## config.mk

```make
export PLATFORM = ihp-sg13g2
export DESIGN_NAME = bram_port_arbiter
export DESIGN_NICKNAME = d
export VERILOG_FILES = /design/src/rtl/bram_port_arbiter.sv
export SDC_FILE = /design/constraint.sdc
export NUM_CORES = 1
export LEC_CHECK = 0
export ABC_CLOCK_PERIOD_IN_PS = 2250
export BUFFER_PORTS_ARGS = -buffer_cell sg13g2_buf_2
export CAP_MARGIN = 15
export CORE_ASPECT_RATIO = 0.9
export CORE_MARGIN = 25
export CORE_UTILIZATION = 49
export DETAILED_ROUTE_END_ITERATION = 16
export PLACE_DENSITY = 0.85
export RECOVER_POWER = 50
export SLEW_MARGIN = 20
export SYNTH_ARGS = -nofsm -noshare
export SYNTH_HDL_FRONTEND = slang
export SYNTH_SLANG_ARGS = --single-unit
```

## constraint.sdc

```tcl
create_clock -name clk -period 2.25 [get_ports clk]
set_input_delay 0.225 -clock clk [delete_from_list [all_inputs] [get_ports clk]]
set_output_delay 0.225 -clock clk [all_outputs]
set_load 0.05 [all_outputs]
```

## src/rtl/bram_port_arbiter.sv

```systemverilog
// Purpose     : round-robin sharing of NUM_PORTS BRAM ports among NUM_REQ requesters.
// Latency     : grant is combinational in the request cycle; read data returns the next cycle.
// Backpressure: req_ready low holds a requester off; responses are never back-pressured.
// Ports:
//   clk, reset (async, active low)
//   req_valid/req_we/req_addr/req_wdata -> req_ready   : per-requester access handshake
//   rsp_valid/rsp_data                                  : per-requester read response
//   bram_addr/bram_we/bram_din -> bram_dout             : per-port BRAM interface (1-cycle read)
module bram_port_arbiter #(
    parameter int WIDTH     = 32,
    parameter int DEPTH     = 32,
    parameter int NUM_PORTS = 2,
    parameter int NUM_REQ   = 4,
    localparam int AW  = (DEPTH > 1) ? $clog2(DEPTH) : 1,
    localparam int IW  = (NUM_REQ > 1) ? $clog2(NUM_REQ) : 1,
    localparam int PIW = (NUM_PORTS > 1) ? $clog2(NUM_PORTS) : 1
) (
    input  logic                                clk,
    input  logic                                reset,
    input  logic [NUM_REQ-1:0]                  req_valid,
    input  logic [NUM_REQ-1:0]                  req_we,
    input  logic [NUM_REQ-1:0][AW-1:0]          req_addr,
    input  logic [NUM_REQ-1:0][WIDTH-1:0]       req_wdata,
    output logic [NUM_REQ-1:0]                  req_ready,
    output logic [NUM_REQ-1:0]                  rsp_valid,
    output logic [NUM_REQ-1:0][WIDTH-1:0]       rsp_data,
    output logic [NUM_PORTS-1:0][AW-1:0]        bram_addr,
    output logic [NUM_PORTS-1:0]                bram_we,
    output logic [NUM_PORTS-1:0][WIDTH-1:0]     bram_din,
    input  logic [NUM_PORTS-1:0][WIDTH-1:0]     bram_dout
);

    logic [IW-1:0]                     rr_ptr;
    logic [IW-1:0]                     rr_next;
    logic                              any_grant;
    logic [NUM_REQ-1:0]                ready_c;
    logic [NUM_PORTS-1:0]              port_vld;
    logic [NUM_PORTS-1:0]              port_we;
    logic [NUM_PORTS-1:0][AW-1:0]      port_addr;
    logic [NUM_PORTS-1:0][WIDTH-1:0]   port_din;
    logic [NUM_PORTS-1:0][IW-1:0]      port_idx;

    // One-cycle record of which requester each port served with a read,
    // used to steer bram_dout back when the synchronous read completes.
    logic [NUM_PORTS-1:0]              trk_vld;
    logic [NUM_PORTS-1:0][IW-1:0]      trk_idx;

    int                                cand_i;
    int                                n_grant;
    logic [IW-1:0]                     cand;
    logic                              conflict;

    // Scan requesters starting at rr_ptr; each accepted candidate takes the
    // next free port. A candidate colliding with an earlier grant on the same
    // address (unless both are reads) is skipped but the scan continues.
    always_comb begin
        ready_c   = '0;
        port_vld  = '0;
        port_we   = '0;
        port_addr = '0;
        port_din  = '0;
        port_idx  = '0;
        rr_next   = rr_ptr;
        any_grant = 1'b0;
        n_grant   = 0;
        cand_i    = 0;
        cand      = '0;
        conflict  = 1'b0;
        for (int j = 0; j < NUM_REQ; j++) begin
            cand_i = int'(rr_ptr) + j;
            if (cand_i >= NUM_REQ) begin
                cand_i = cand_i - NUM_REQ;
            end
            cand     = IW'(cand_i);
            conflict = 1'b0;
            for (int k = 0; k < NUM_PORTS; k++) begin
                if (port_vld[k] && (port_addr[k] == req_addr[cand]) &&
                    (port_we[k] || req_we[cand])) begin
                    conflict = 1'b1;
                end
            end
            if (reset && req_valid[cand] && !conflict && (n_grant < NUM_PORTS)) begin
                ready_c[cand]                = 1'b1;
                port_vld[PIW'(n_grant)]      = 1'b1;
                port_we[PIW'(n_grant)]       = req_we[cand];
                port_addr[PIW'(n_grant)]     = req_addr[cand];
                port_din[PIW'(n_grant)]      = req_wdata[cand];
                port_idx[PIW'(n_grant)]      = cand;
                n_grant                      = n_grant + 1;
                any_grant                    = 1'b1;
                // Last grant in scan order wins, so the pointer lands just past it.
                rr_next                      = IW'((cand_i + 1) % NUM_REQ);
            end
        end
    end

    assign req_ready = ready_c;
    assign bram_we   = port_we;
    assign bram_addr = port_addr;
    assign bram_din  = port_din;

    always_ff @(posedge clk or negedge reset) begin
        if (!reset) begin
            rr_ptr  <= '0;
            trk_vld <= '0;
            trk_idx <= '0;
        end else begin
            if (any_grant) begin
                rr_ptr <= rr_next;
            end
            trk_vld <= port_vld & ~port_we;
            trk_idx <= port_idx;
        end
    end

    // Each requester is granted at most once per cycle, so tracked indices never collide.
    always_comb begin
        rsp_valid = '0;
        rsp_data  = '0;
        for (int k = 0; k < NUM_PORTS; k++) begin
            if (trk_vld[k]) begin
                rsp_valid[trk_idx[k]] = 1'b1;
                rsp_data[trk_idx[k]]  = bram_dout[k];
            end
        end
    end

endmodule

```

==> impl_results.md, run 1 <==
* Total Metal4 wirelength after detailed routing at 2.19 mm
* Leakage power total at 512 nW
* Die X-Extent at 209 um
* Clock latency on the worst-skew pair at 0.12 ns
* Clock slew seen by the registers of the worst setup and hold paths at 0.02 ns
* Clock period minus worst slack at 2.39 ns
* Violated checks: negative setup slack
* Final max-slew violation count at 0
* CTS tree: built
* TritonRoute pass-1 iters at 5
* Netlist area before placement at 11200 um2
* Stage delay of the slowest cell on the critical path at 0.22 ns
* Level count of the clock H-tree at 1
* Multi-input gate area at 9630 um2
* Total wirelength of the detailed-routed design at 43.4 mm
* Worst-margin pin slew at 0.435 ns
* Worst R2R Start: rr_ptr[0]$_DFFE_PN0P_
* Number of warning messages in the yosys log at 1
* Final global-route overflow total at 0
* Data arrival time of the critical path at 2.17 ns
* Most frequent cell on the critical path: sg13g2_buf_1
* Longest Clk Path Bufs at 2
* Power Density at 630 nW/um2
* Synthesized instance count at 827
* PortBufs at 363
* CP startpoint kind: register
* Number of well taps at 0
* Fill cells at 1135
* Worst IR Drop VDD at 19.3 mV
* Most common cell after layout, fill and taps aside: sg13g2_buf_2
* Root Buffer: sg13g2_buf_8
* Normalized max-slew margin at 82.6%
* Smallest setup slack after layout at -0.144 ns
* Standard cell with the maximum stage delay on the critical path: sg13g2_dfrbpq_2
* Number of buffers inserted by hold repair at cts at 0
* Number of ports placed on the die boundary at 434
* Cells traversed along the worst timing path: buf_8, or3_1, and3_1, a221oi_1, buf_2, nand3_1, buf_1, buf_1, buf_1, buf_1, buf_1, buf_1, buf_1, buf_1, buf_1, buf_1, buf_1, buf_1, buf_1, nand3_1, buf_8
* Unrepaired setup endpoints after global routing: true
* Pre-CTS setup slack at -0.0526 ns
* # placed instances at 1267
* Net count reported at finish at 1532
* FF+latch count, synth at 5
* Starting utilization of the core area at 50.4%
* Num rows at 37
* FF/Latch Area at 249 um2
* Final hold vios at 0
* Vias per std cell at 6.55
* Source of the worst hold timing path: req_we[0]
* Max cap viols at 0
* Final Wtd Congestion at 0.715
* Mean area per synthesized cell at 13.5 um2
* Type of destination of the critical path: output pin
* Number of max-fanout violations in the final report at 0
* Clock sinks at 5
* Number of global-route vias before repair at 7998
* Maximum number of pins on one net before global-route repair at 9
* Part of the Yosys area used for sequential elements at 2.19%
* Fraction of final layout cells with drive strength greater than 1 at 28.7%
* Worst endpoint required time at 2.03 ns
* Commonest cells after routing, fill and taps aside: sg13g2_buf_2 (302), sg13g2_buf_1 (241), sg13g2_and2_1 (141), sg13g2_mux4_1 (82), sg13g2_mux2_1 (76)
* Starting DRT DRC Count at 775
* Final setup viols at 5
* Maximum achievable frequency at 418 MHz
* Setup slack, reg-to-reg at 0.14 ns
* Number of inserted diodes at 0
* Area after DPL at 14900 um2
* Worst Reg-to-Reg Cells at 15
* Final std cells w/o fill at 1309
* Number of antenna violations at the first check in global routing at 0
* Worst path bufs/invs at 16
* Highest net fanout along the worst path at 7
* Final Util at 70.8%
* Global Route Usage Sum at 12.9%
* Post-synthesis to final-layout area growth at 40.4%
* Metal3 wire len at 18.9 mm
* Total die area at 40400 um2
* Run status: finished, violations left
* Global-route wire length before repair at 60.7 mm
* Post-route cell area at 15700 um2
* Terminating pin of the worst hold path: trk_vld[0]$_DFF_PN0_
* Family with the most delay on the worst path: buffers and inverters
* Wire length on Metal2 at 22.2 mm
* Floorplan core area at 22200 um2
* Worst Setup Path Type: register to output pin
* Dominant synthesized flop cell: sg13g2_dfrbpq_1
* HPWL reported at the end of detailed placement at 36.9 mm
* Maximum clock skew at final layout at 0.000125 ns
* Number of distinct library cells after synthesis at 37
* Ratio of final minimum period to clock period at 106%
* Number of remaining DRC errors at 0
* Inserted Clock Buffers at 3
* Reg-to-reg critical path endpoint: rr_ptr[1]$_DFFE_PN0P_
* Final antenna-violating net count at 0
* Vias after detailed routing at 8579
* Overall die height at 193 um
* Drt wl/cell at 33.2 um
* Number of cells traversed by the worst hold path at 6
* Min-Delay Path Class: primary input to register
* Setup tns final at -0.552 ns
-- worst min-delay path: stages --
cell and delay [ns]:
sg13g2_buf_2 0.08, sg13g2_o21ai_1 0.09, sg13g2_a21oi_1 0.08, sg13g2_inv_1 0.04, sg13g2_o21ai_1 0.09, sg13g2_a21oi_1 0.05
-- power by group --
part	internal, mW	total (mW)	switching (mW)
logic	4.21	9.52	5.31
clock network	0.0989	0.128	0.0285
registers	0.195	0.230	0.0357
-- synth_stat cells, types with 5 or more instances --
| cell | number | area (um2) |
|---|---|---|
| sg13g2_inv_1 | 24 | 131 |
| sg13g2_dfrbpq_1 | 5 | 245 |
| sg13g2_buf_4 | 5 | 72.6 |
| sg13g2_a221oi_1 | 61 | 885 |
| sg13g2_and3_1 | 7 | 88.9 |
| sg13g2_or2_1 | 7 | 63.5 |
| sg13g2_nor3_1 | 11 | 99.8 |
| sg13g2_nor2_1 | 40 | 290 |
| sg13g2_o21ai_1 | 36 | 327 |
| sg13g2_buf_2 | 23 | 209 |
| sg13g2_a22oi_1 | 54 | 586 |
| sg13g2_a21o_1 | 5 | 63.5 |
| sg13g2_xnor2_1 | 10 | 145 |
| sg13g2_a21oi_1 | 67 | 608 |
| sg13g2_buf_1 | 111 | 806 |
| sg13g2_nand2_1 | 14 | 102 |
| sg13g2_mux2_1 | 76 | 1380 |
| sg13g2_nand3_1 | 11 | 99.8 |
| sg13g2_and2_1 | 142 | 1290 |
| sg13g2_mux4_1 | 82 | 3120 |
-- how the worst max path moves through the flow --
stage	depth (start not counted)	slack (ns)	startpoint	to
2_1_floorplan	11	0.07	rr_ptr[0]$_DFFE_PN0P_	bram_din[27]
3_3_place_gp	12	0.01	rr_ptr[0]$_DFFE_PN0P_	bram_din[7]
3_5_place_dp	14	-0.05	rr_ptr[0]$_DFFE_PN0P_	req_ready[0]
6_report	21	-0.14	rr_ptr[1]$_DFFE_PN0P_	bram_addr[3]
5_1_grt	21	-0.27	rr_ptr[1]$_DFFE_PN0P_	bram_addr[3]
4_1_cts	14	-0.04	rr_ptr[0]$_DFFE_PN0P_	req_ready[0]
-- cell families (layout without fill, tap and decap cells) --
logic type,Yosys count,in the layout,synth area share (%)
AO/OA/AOI/OAI,224,224,22.2
XOR/XNOR,14,14,1.82
buffers and inverters,168,613,12.3
flip-flops,5,5,2.19
multiplexers,159,159,40.5
other,1,38,0.0650
AND/OR/NAND/NOR,256,256,20.9
-- sequential cells by signal (all words and copies together), names as in the netlist --
| name | count |
|---|---|
| trk_idx | 2 |
| rr_ptr | 2 |
| trk_vld | 1 |
-- metal layers --
layer	vias to the layer above	share of wire, %	GRT usage, %
Metal5	-	0.27	0.110
Metal2	4087	51	32.7
Metal4	8	5.0	0.430
Metal1	4128	-	-
Metal3	356	44	19.9
-- cell type report --
type / count / area share, %
sequential: 5 / 1.58
multi-input combinational: 653 / 61.4
tie: 38 / 1.76
clock buffer: 3 / 0.451
clock inverter: 1 / 0.0347
timing repair buffer: 585 / 33.9
inverter: 24 / 0.844
-- metrics by stage --
stage / hold WS, ns / total power [mW]
global placement: 0.608 / 8.73
global route: 0.647 / 10.4
floorplan: 0.322 / 6.78
detailed placement: 0.613 / 8.91
CTS: 0.574 / 9.32
finish: 0.602 / 9.88
-- repair_timing --
action	in CTS	in global routing
hold endpoints to repair	0	0
endpoints found under the setup margin	28	32
setup buffers	20	20
pin swaps	12	32
resized for setup	35	77
Note: power is estimated with default switching activity, not from simulation.
==> run 2, diff against run 1 <==
--- a/config.mk
+++ b/config.mk
@@ -5,14 +5,14 @@
 export SDC_FILE = /design/constraint.sdc
 export NUM_CORES = 1
 export LEC_CHECK = 0
-export ABC_CLOCK_PERIOD_IN_PS = 2250
+export ABC_CLOCK_PERIOD_IN_PS = 2900
 export BUFFER_PORTS_ARGS = -buffer_cell sg13g2_buf_2
 export CAP_MARGIN = 15
 export CORE_ASPECT_RATIO = 0.9
 export CORE_MARGIN = 25
-export CORE_UTILIZATION = 49
+export CORE_UTILIZATION = 52
 export DETAILED_ROUTE_END_ITERATION = 16
-export PLACE_DENSITY = 0.85
+export PLACE_DENSITY = 0.9
 export RECOVER_POWER = 50
 export SLEW_MARGIN = 20
 export SYNTH_ARGS = -nofsm -noshare
==> constraint.sdc (replaced) <==
create_clock -name clk -period 2.9 [get_ports clk]
set_input_delay 0.29 -clock clk [delete_from_list [all_inputs] [get_ports clk]]
set_output_delay 0.29 -clock clk [all_outputs]
set_load 0.05 [all_outputs]
==> impl_results.md, run 2 (synthesis results as in run 1) <==
* Number of max-fanout violations in the final report at 0 (unchanged)
* # placed instances at 1205 (-4.9%)
* Num rows at 36 (-2.7%)
* Ratio of final minimum period to clock period at 95.8%
* CP startpoint kind: register
* TritonRoute pass-1 iters at 5 (unchanged)
* Post-synthesis to final-layout area growth at 28.9%
* Standard cell with the maximum stage delay on the critical path: sg13g2_dfrbpq_1
* Clock period minus worst slack at 2.78 ns
* Root Buffer: sg13g2_buf_8
* Number of global-route vias before repair at 7715 (-3.5%)
* Worst-margin pin slew at 0.469 ns (+0.0339 ns)
* Final std cells w/o fill at 1215 (-7.2%)
* Metal3 wire len at 18.5 mm (-2.0%)
* Largest registers ranked by flip-flop count: rr_ptr x2, trk_idx x2, trk_vld x1
* Maximum number of pins on one net before global-route repair at 9 (unchanged)
* Final hold vios at 0 (unchanged)
* Floorplan core area at 20900 um2 (-5.7%)
* Vias after detailed routing at 8058 (-6.1%)
* Final max-slew violation count at 0 (unchanged)
* Total die area at 38700 um2 (-4.3%)
* Net count reported at finish at 1438 (-6.1%)
* Longest Clk Path Bufs at 2 (unchanged)
* Critical path startpoint: rr_ptr[1]$_DFFE_PN0P_
* Setup slack, reg-to-reg at 0.50 ns (+0.36 ns)
* Inserted Clock Buffers at 3 (unchanged)
* Worst setup path end: req_ready[2]
* Run status: completed
* PortBufs at 363 (unchanged)
* Clock latency on the worst-skew pair at 0.12 ns (about the same)
* Reg-to-reg critical path endpoint: rr_ptr[1]$_DFFE_PN0P_
* Final global-route overflow total at 0 (unchanged)
* Number of antenna violations at the first check in global routing at 0 (unchanged)
* Starting DRT DRC Count at 793 (+2.3%)
* Total power draw at 6.84 mW (-31%)
* Max cap viols at 0 (unchanged)
* Total wirelength of the detailed-routed design at 40.7 mm (-6.2%)
* Fin Hold WS at 0.601 ns (-0.00114 ns)
* Fraction of final layout cells with drive strength greater than 1 at 25.1% (-3.6 points)
* Commonest cells after routing, fill and taps aside: sg13g2_buf_2 (288), sg13g2_buf_1 (201), sg13g2_and2_1 (142), sg13g2_mux4_1 (82), sg13g2_mux2_1 (76)
* CTS tree: built
* Level count of the clock H-tree at 1 (unchanged)
* Leakage power total at 487 nW (-5.1%)
* Smallest setup slack after layout at 0.121 ns (+0.265 ns)
* Source of the worst hold timing path: rr_ptr[0]$_DFFE_PN0P_
* Min-Delay Path Class: register to register
* HPWL reported at the end of detailed placement at 35.9 mm (-2.6%)
* Worst R2R Start: rr_ptr[1]$_DFFE_PN0P_
* Overall die height at 189 um (-2.2%)
* Die X-Extent at 205 um (-2.2%)
* Number of remaining DRC errors at 0 (unchanged)
* Vias per std cell at 6.63 (+1.2%)
* Global Route Usage Sum at 13.0% (+0.069 points)
* Maximum clock skew at final layout at 0.000927 ns (+0.000802 ns)
* Normalized max-slew margin at 81.3% (-1.4 points)
* Pre-CTS setup slack at 0.106 ns (+0.158 ns)
* Number of well taps at 0 (unchanged)
* Highest net fanout along the worst path at 8 (+1)
* Power Density at 475 nW/um2 (-25%)
* Post-route cell area at 14400 um2 (-8.2%)
* Wire length on Metal2 at 20.4 mm (-8.4%)
* Worst IR Drop VDD at 8.17 mV (-58%)
* Number of buffers inserted by hold repair at cts at 0 (unchanged)
* Stage delay of the slowest cell on the critical path at 0.29 ns (+0.07 ns)
* Number of ports placed on the die boundary at 434 (unchanged)
* Drt wl/cell at 33.5 um (+1.0%)
* Final Util at 68.9% (-1.9 points)
* Worst Setup Path Type: register to output pin
* Setup tns final at 0 ns (+0.552 ns)
* Worst Reg-to-Reg Cells at 15 (unchanged)
* Clock sinks at 5 (unchanged)
* Type of destination of the critical path: output pin
* Total Metal4 wirelength after detailed routing at 1.82 mm (-17%)
* Starting utilization of the core area at 53.5% (+3.0 points)
* Final Wtd Congestion at 0.717 (+0.29%)
* Area after DPL at 14400 um2 (-3.6%)
* Maximum achievable frequency at 360 MHz
* Final setup viols at 0 (-5)
* Top routing layer in use: Metal5
* Data arrival time of the critical path at 2.49 ns (+0.32 ns)
* Clock slew seen by the registers of the worst setup and hold paths at 0.02 ns (about the same)
* Global-route wire length before repair at 58.6 mm (-3.5%)
* Cells traversed along the worst timing path: buf_8, buf_1, buf_2, mux2_1, or2_1, nand4_1, a21oi_1, nor3_1, nor4_2, nand4_1, and2_2, and2_1, mux4_1, buf_2
* Most common cell after layout, fill and taps aside: sg13g2_buf_2
* Final antenna-violating net count at 0 (unchanged)
* Worst endpoint required time at 2.61 ns (+0.58 ns)
* Number of inserted diodes at 0 (unchanged)
-- run 2: worst min path at each step --
stage | endpoint | slack, ns | cells past startpoint
3_3_place_gp | trk_idx[1]$_DFF_PN0_ | 0.63 | 3
4_1_cts | trk_vld[0]$_DFF_PN0_ | 0.58 | 2
5_1_grt | rr_ptr[0]$_DFFE_PN0P_ | 0.64 | 2
6_report | trk_idx[1]$_DFF_PN0_ | 0.60 | 3
2_1_floorplan | rr_ptr[0]$_DFFE_PN0P_ | 0.39 | 0
3_5_place_dp | trk_idx[1]$_DFF_PN0_ | 0.64 | 3
-- run 2: repair_timing --
action | in CTS | in global routing
gates resized for setup | 2 | 6
setup buffers | 2 | 4
pin swaps | 1 | 1
setup endpoints to repair | 4 | 12
cloned | 0 | 0
-- run 2: layout make-up --
class / instances / area [um2]
clock buffer: 3 / 70.8
inverter: 24 / 131
timing repair buffer: 491 / 4110
sequential: 5 / 247
multi-input combinational: 653 / 9560
fill: 1141 / 6500
clock inverter: 1 / 5.44
tie: 38 / 276
-- run 2: report_power, final --
group	switching, mW	total, mW	internal [mW]
logic	3.87	6.56	2.68
clock network	0.0235	0.101	0.0767
registers	0.0302	0.180	0.150
-- run 2: critical path: cells and delay by family, from the launching register on --
kind	cells	cell delay (ns)
AND/OR/NAND/NOR	7	0.93
buffers and inverters	4	0.60
multiplexers	2	0.32
flip-flops	1	0.29
AO/OA/AOI/OAI	1	0.22
-- run 2: routing by layer --
layer / vias up / global-route usage, %
Metal5: - / 0
Metal1: 3931 / -
Metal3: 353 / 20.5
Metal2: 3772 / 32.2
Metal4: 2 / 0.397
==> run 3, diff against run 2 <==
--- a/config.mk
+++ b/config.mk
@@ -5,14 +5,16 @@
 export SDC_FILE = /design/constraint.sdc
 export NUM_CORES = 1
 export LEC_CHECK = 0
-export ABC_CLOCK_PERIOD_IN_PS = 2900
+export ABC_AREA = 1
+export ABC_CLOCK_PERIOD_IN_PS = 2800
 export BUFFER_PORTS_ARGS = -buffer_cell sg13g2_buf_2
 export CAP_MARGIN = 15
 export CORE_ASPECT_RATIO = 0.9
 export CORE_MARGIN = 25
-export CORE_UTILIZATION = 52
+export CORE_UTILIZATION = 49
+export CTS_BUF_LIST = sg13g2_buf_16
 export DETAILED_ROUTE_END_ITERATION = 16
-export PLACE_DENSITY = 0.9
+export PLACE_DENSITY = 0.84
 export RECOVER_POWER = 50
 export SLEW_MARGIN = 20
 export SYNTH_ARGS = -nofsm -noshare
==> constraint.sdc (replaced) <==
create_clock -name clk -period 2.8 [get_ports clk]
set_input_delay 0.28 -clock clk [delete_from_list [all_inputs] [get_ports clk]]
set_output_delay 0.28 -clock clk [all_outputs]
set_load 0.05 [all_outputs]
==> impl_results.md, run 3 <==
* Worst endpoint required time at 2.52 ns (-0.09 ns)
* Number of well taps at 0 (unchanged)
* PortBufs at 363 (unchanged)
* Vias after detailed routing at 11100 (+38%)
* Final Util at 73.3% (+4.4 points)
* Most congested layer reported by global routing: Metal2
* Number of global-route vias before repair at 9713 (+26%)
* Mean area per synthesized cell at 8.25 um2 (-39%)
* Vias per std cell at 5.69 (-14%)
* Worst R2R Start: rr_ptr[0]$_DFFE_PN0P_
* Smallest setup slack after layout at -0.588 ns (-0.710 ns)
* Setup slack, reg-to-reg at -0.39 ns (-0.89 ns)
* Leakage power total at 502 nW (+3.1%)
* Worst IR Drop VDD at 19.6 mV (+140%)
* Global Route Metal3 Usage at 20.6% (+0.085 points)
* Largest registers ranked by flip-flop count: rr_ptr x2, trk_idx x2, trk_vld x1
* Top post-synthesis cells by count: sg13g2_nand2_1 (395), sg13g2_nor2_1 (228), sg13g2_a21oi_1 (154), sg13g2_o21ai_1 (142), sg13g2_inv_1 (132)
* CTS tree: built
* Data arrival time of the critical path at 3.11 ns (+0.62 ns)
* Num rows at 38 (+5.6%)
* Type of destination of the critical path: output pin
* Starting utilization of the core area at 49.9% (-3.6 points)
* Standard cell with the maximum stage delay on the critical path: sg13g2_nand3_1
* Most frequent cell on the critical path: sg13g2_buf_8
* Top post-synthesis cells by area: sg13g2_nand2_1 (25%), sg13g2_nor2_1 (14%), sg13g2_a21oi_1 (12%)
* Fraction of final layout cells with drive strength greater than 1 at 21.5% (-3.6 points)
* HPWL reported at the end of detailed placement at 40.4 mm (+13%)
* Number of distinct library cells after synthesis at 31 (-16%)
* Commonest cells after routing, fill and taps aside: sg13g2_nand2_1 (362), sg13g2_buf_1 (314), sg13g2_buf_2 (269), sg13g2_nor2_1 (223), sg13g2_a21oi_1 (150)
* Net count reported at finish at 2172 (+51%)
* Stage delay of the slowest cell on the critical path at 0.23 ns (-0.06 ns)
* Multi-input gate area at 9420 um2 (-1.5%)
* Max cap viols at 0 (unchanged)
* Final Wtd Congestion at 0.707 (-1.4%)
* Synthesized instance count at 1400 (+69%)
* Top-count cell post-synth: sg13g2_nand2_1
* Maximum clock skew at final layout at 0.00124 ns (+0.000317 ns)
* Highest net fanout along the worst path at 8 (unchanged)
* Power Density at 578 nW/um2 (+22%)
* Number of antenna violations at the first check in global routing at 0 (unchanged)
* Largest area contributor in the netlist: sg13g2_nand2_1
* Number of warning messages in the yosys log at 1 (unchanged)
* Fin Hold WS at 0.570 ns (-0.0312 ns)
* Maximum achievable frequency at 295 MHz
* Overall die height at 196 um (+3.5%)
* FF/Latch Area at 249 um2 (+0.74%)
* Most common cell after layout, fill and taps aside: sg13g2_nand2_1
* Clock slew seen by the registers of the worst setup and hold paths at 0.02 ns (about the same)
* Final max-slew violation count at 0 (unchanged)
* Number of max-fanout violations in the final report at 0 (unchanged)
* Number of ports placed on the die boundary at 434 (unchanged)
* Global-route wire length before repair at 68.8 mm (+17%)
* Die X-Extent at 212 um (+3.6%)
* Final hold vios at 0 (unchanged)
* Metal2 Resource Use GR at 36.4% (+4.2 points)
* Part of the Yosys area used for sequential elements at 2.12% (-0.073 points)
* CP startpoint kind: register
* Run status: finished, violations left
* Longest Clk Path Bufs at 2 (unchanged)
* Ratio of final minimum period to clock period at 121%
* Top cell type's share of synthesized area at 24.8% (-3.2 points)
* TritonRoute pass-1 iters at 5 (unchanged)
* Global Route Usage Sum at 14.0% (+1.1 points)
* Critical path startpoint: rr_ptr[0]$_DFFE_PN0P_
* Number of inserted diodes at 0 (unchanged)
* Worst Setup Path Type: register to output pin
* Final antenna-violating net count at 0 (unchanged)
* Drt wl/cell at 24.3 um (-28%)
* Starting DRT DRC Count at 964 (+22%)
* Inserted Clock Buffers at 3 (unchanged)
* Reg-to-reg critical path endpoint: rr_ptr[1]$_DFFE_PN0P_
* Root Buffer: sg13g2_buf_16
* Worst Reg-to-Reg Cells at 33 (+18)
* Pre-CTS setup slack at -0.428 ns (-0.534 ns)
* Post-synthesis to final-layout area growth at 47.0%
* Dominant synthesized flop cell: sg13g2_dfrbpq_1
* Final global-route overflow total at 0 (unchanged)
* Maximum number of pins on one net before global-route repair at 9 (unchanged)
* Global-route track usage on Metal4 at 0.932% (+0.53 points)
* Total wirelength of the detailed-routed design at 47.3 mm (+16%)
* Normalized max-slew margin at 89.0% (+7.7 points)
* Violated checks: negative setup slack
* Netlist area before placement at 11600 um2 (+3.4%)
* Clock latency on the worst-skew pair at 0.12 ns (about the same)
* Number of remaining DRC errors at 0 (unchanged)
* Fill cells at 1267 (+11%)
* Floorplan core area at 23200 um2 (+11%)
* Final setup viols at 47 (+47)
* Min-Delay Path Class: register to register
* Clock period minus worst slack at 3.39 ns
* FF+latch count, synth at 5 (unchanged)
* Unrepaired setup endpoints after global routing: true
* Clock sinks at 5 (unchanged)
* Total die area at 41500 um2 (+7.2%)
* Worst setup path end: bram_din[28]
* Worst-margin pin slew at 0.277 ns (-0.192 ns)
* Level count of the clock H-tree at 1 (unchanged)
run 3: where the power goes:
part / total (mW) / internal, mW / switching, mW
sequential: 0.184 / 0.160 / 0.0241
clock: 0.192 / 0.156 / 0.0357
combinational: 9.45 / 3.46 / 5.98
total: 9.82 / 3.78 / 6.04
run 3: layer usage:
metal	wire length, um	up-vias
Metal1	-	5458
Metal2	23100	4919
Metal3	19900	716
Metal4	4220	6
Metal5	8	-
run 3: how the worst min path moves through the flow:
stage          cells after the start  slack, ns                     to                  start
3_5_place_dp                       4       0.57   trk_idx[0]$_DFF_PN0_  rr_ptr[0]$_DFFE_PN0P_
3_3_place_gp                       4       0.56   trk_idx[0]$_DFF_PN0_  rr_ptr[0]$_DFFE_PN0P_
5_1_grt                            2       0.61  rr_ptr[0]$_DFFE_PN0P_                  reset
4_1_cts                            4       0.56   trk_idx[0]$_DFF_PN0_  rr_ptr[0]$_DFFE_PN0P_
2_1_floorplan                      0       0.38  rr_ptr[0]$_DFFE_PN0P_                  reset
6_report                           4       0.57   trk_idx[0]$_DFF_PN0_  rr_ptr[0]$_DFFE_PN0P_
run 3: logic make-up after synthesis:
| kind of cell | after synthesis | share of synthesized area [%] |
|---|---|---|
| AND/OR/NAND/NOR | 781 | 52.0 |
| AO/OA/AOI/OAI | 327 | 26.9 |
| buffers and inverters | 278 | 17.9 |
| XOR/XNOR | 8 | 1.01 |
| flip-flops | 5 | 2.12 |
| other | 1 | 0.0628 |
run 3: area by class of cell:
| type | count | share of cell area, % |
|---|---|---|
| Tie cell | 38 | 1.62 |
| Inverter | 138 | 4.67 |
| Clock buffer | 3 | 0.801 |
| Multi-Input combinational cell | 1116 | 55.5 |
| Clock inverter | 1 | 0.0321 |
| Timing Repair Buffer | 648 | 35.9 |
| Sequential cell | 5 | 1.46 |
run 3: per-stage QoR:
stage	power (mW)	std cells	TNS, ns	cell area, um2
floorplan	5.91	1437	-7.06	11800
global placement	8.10	1907	-7.36	15900
detailed placement	8.35	1907	-15.09	15900
CTS	9.43	1936	-18.61	16700
global route	10.5	1949	-30.69	17000
finish	9.82	1949	-23.08	17000
run 3: worst max-delay path: cells and delay by family (launching register included):
kind,cells,cell delay [ns]
and+or+nand+nor,18,1.51
DFF,1,0.21
xor gates and xnor gates,2,0.26
AOI/OAI and AO/OA,1,0.07
buffers and inverters,11,0.95
run 3: timing repair:
item	CTS	global route
pin swaps	21	25
endpoints found under the setup margin	47	47
hold buffers	0	0
gates resized for setup	90	50
setup buffers	27	18
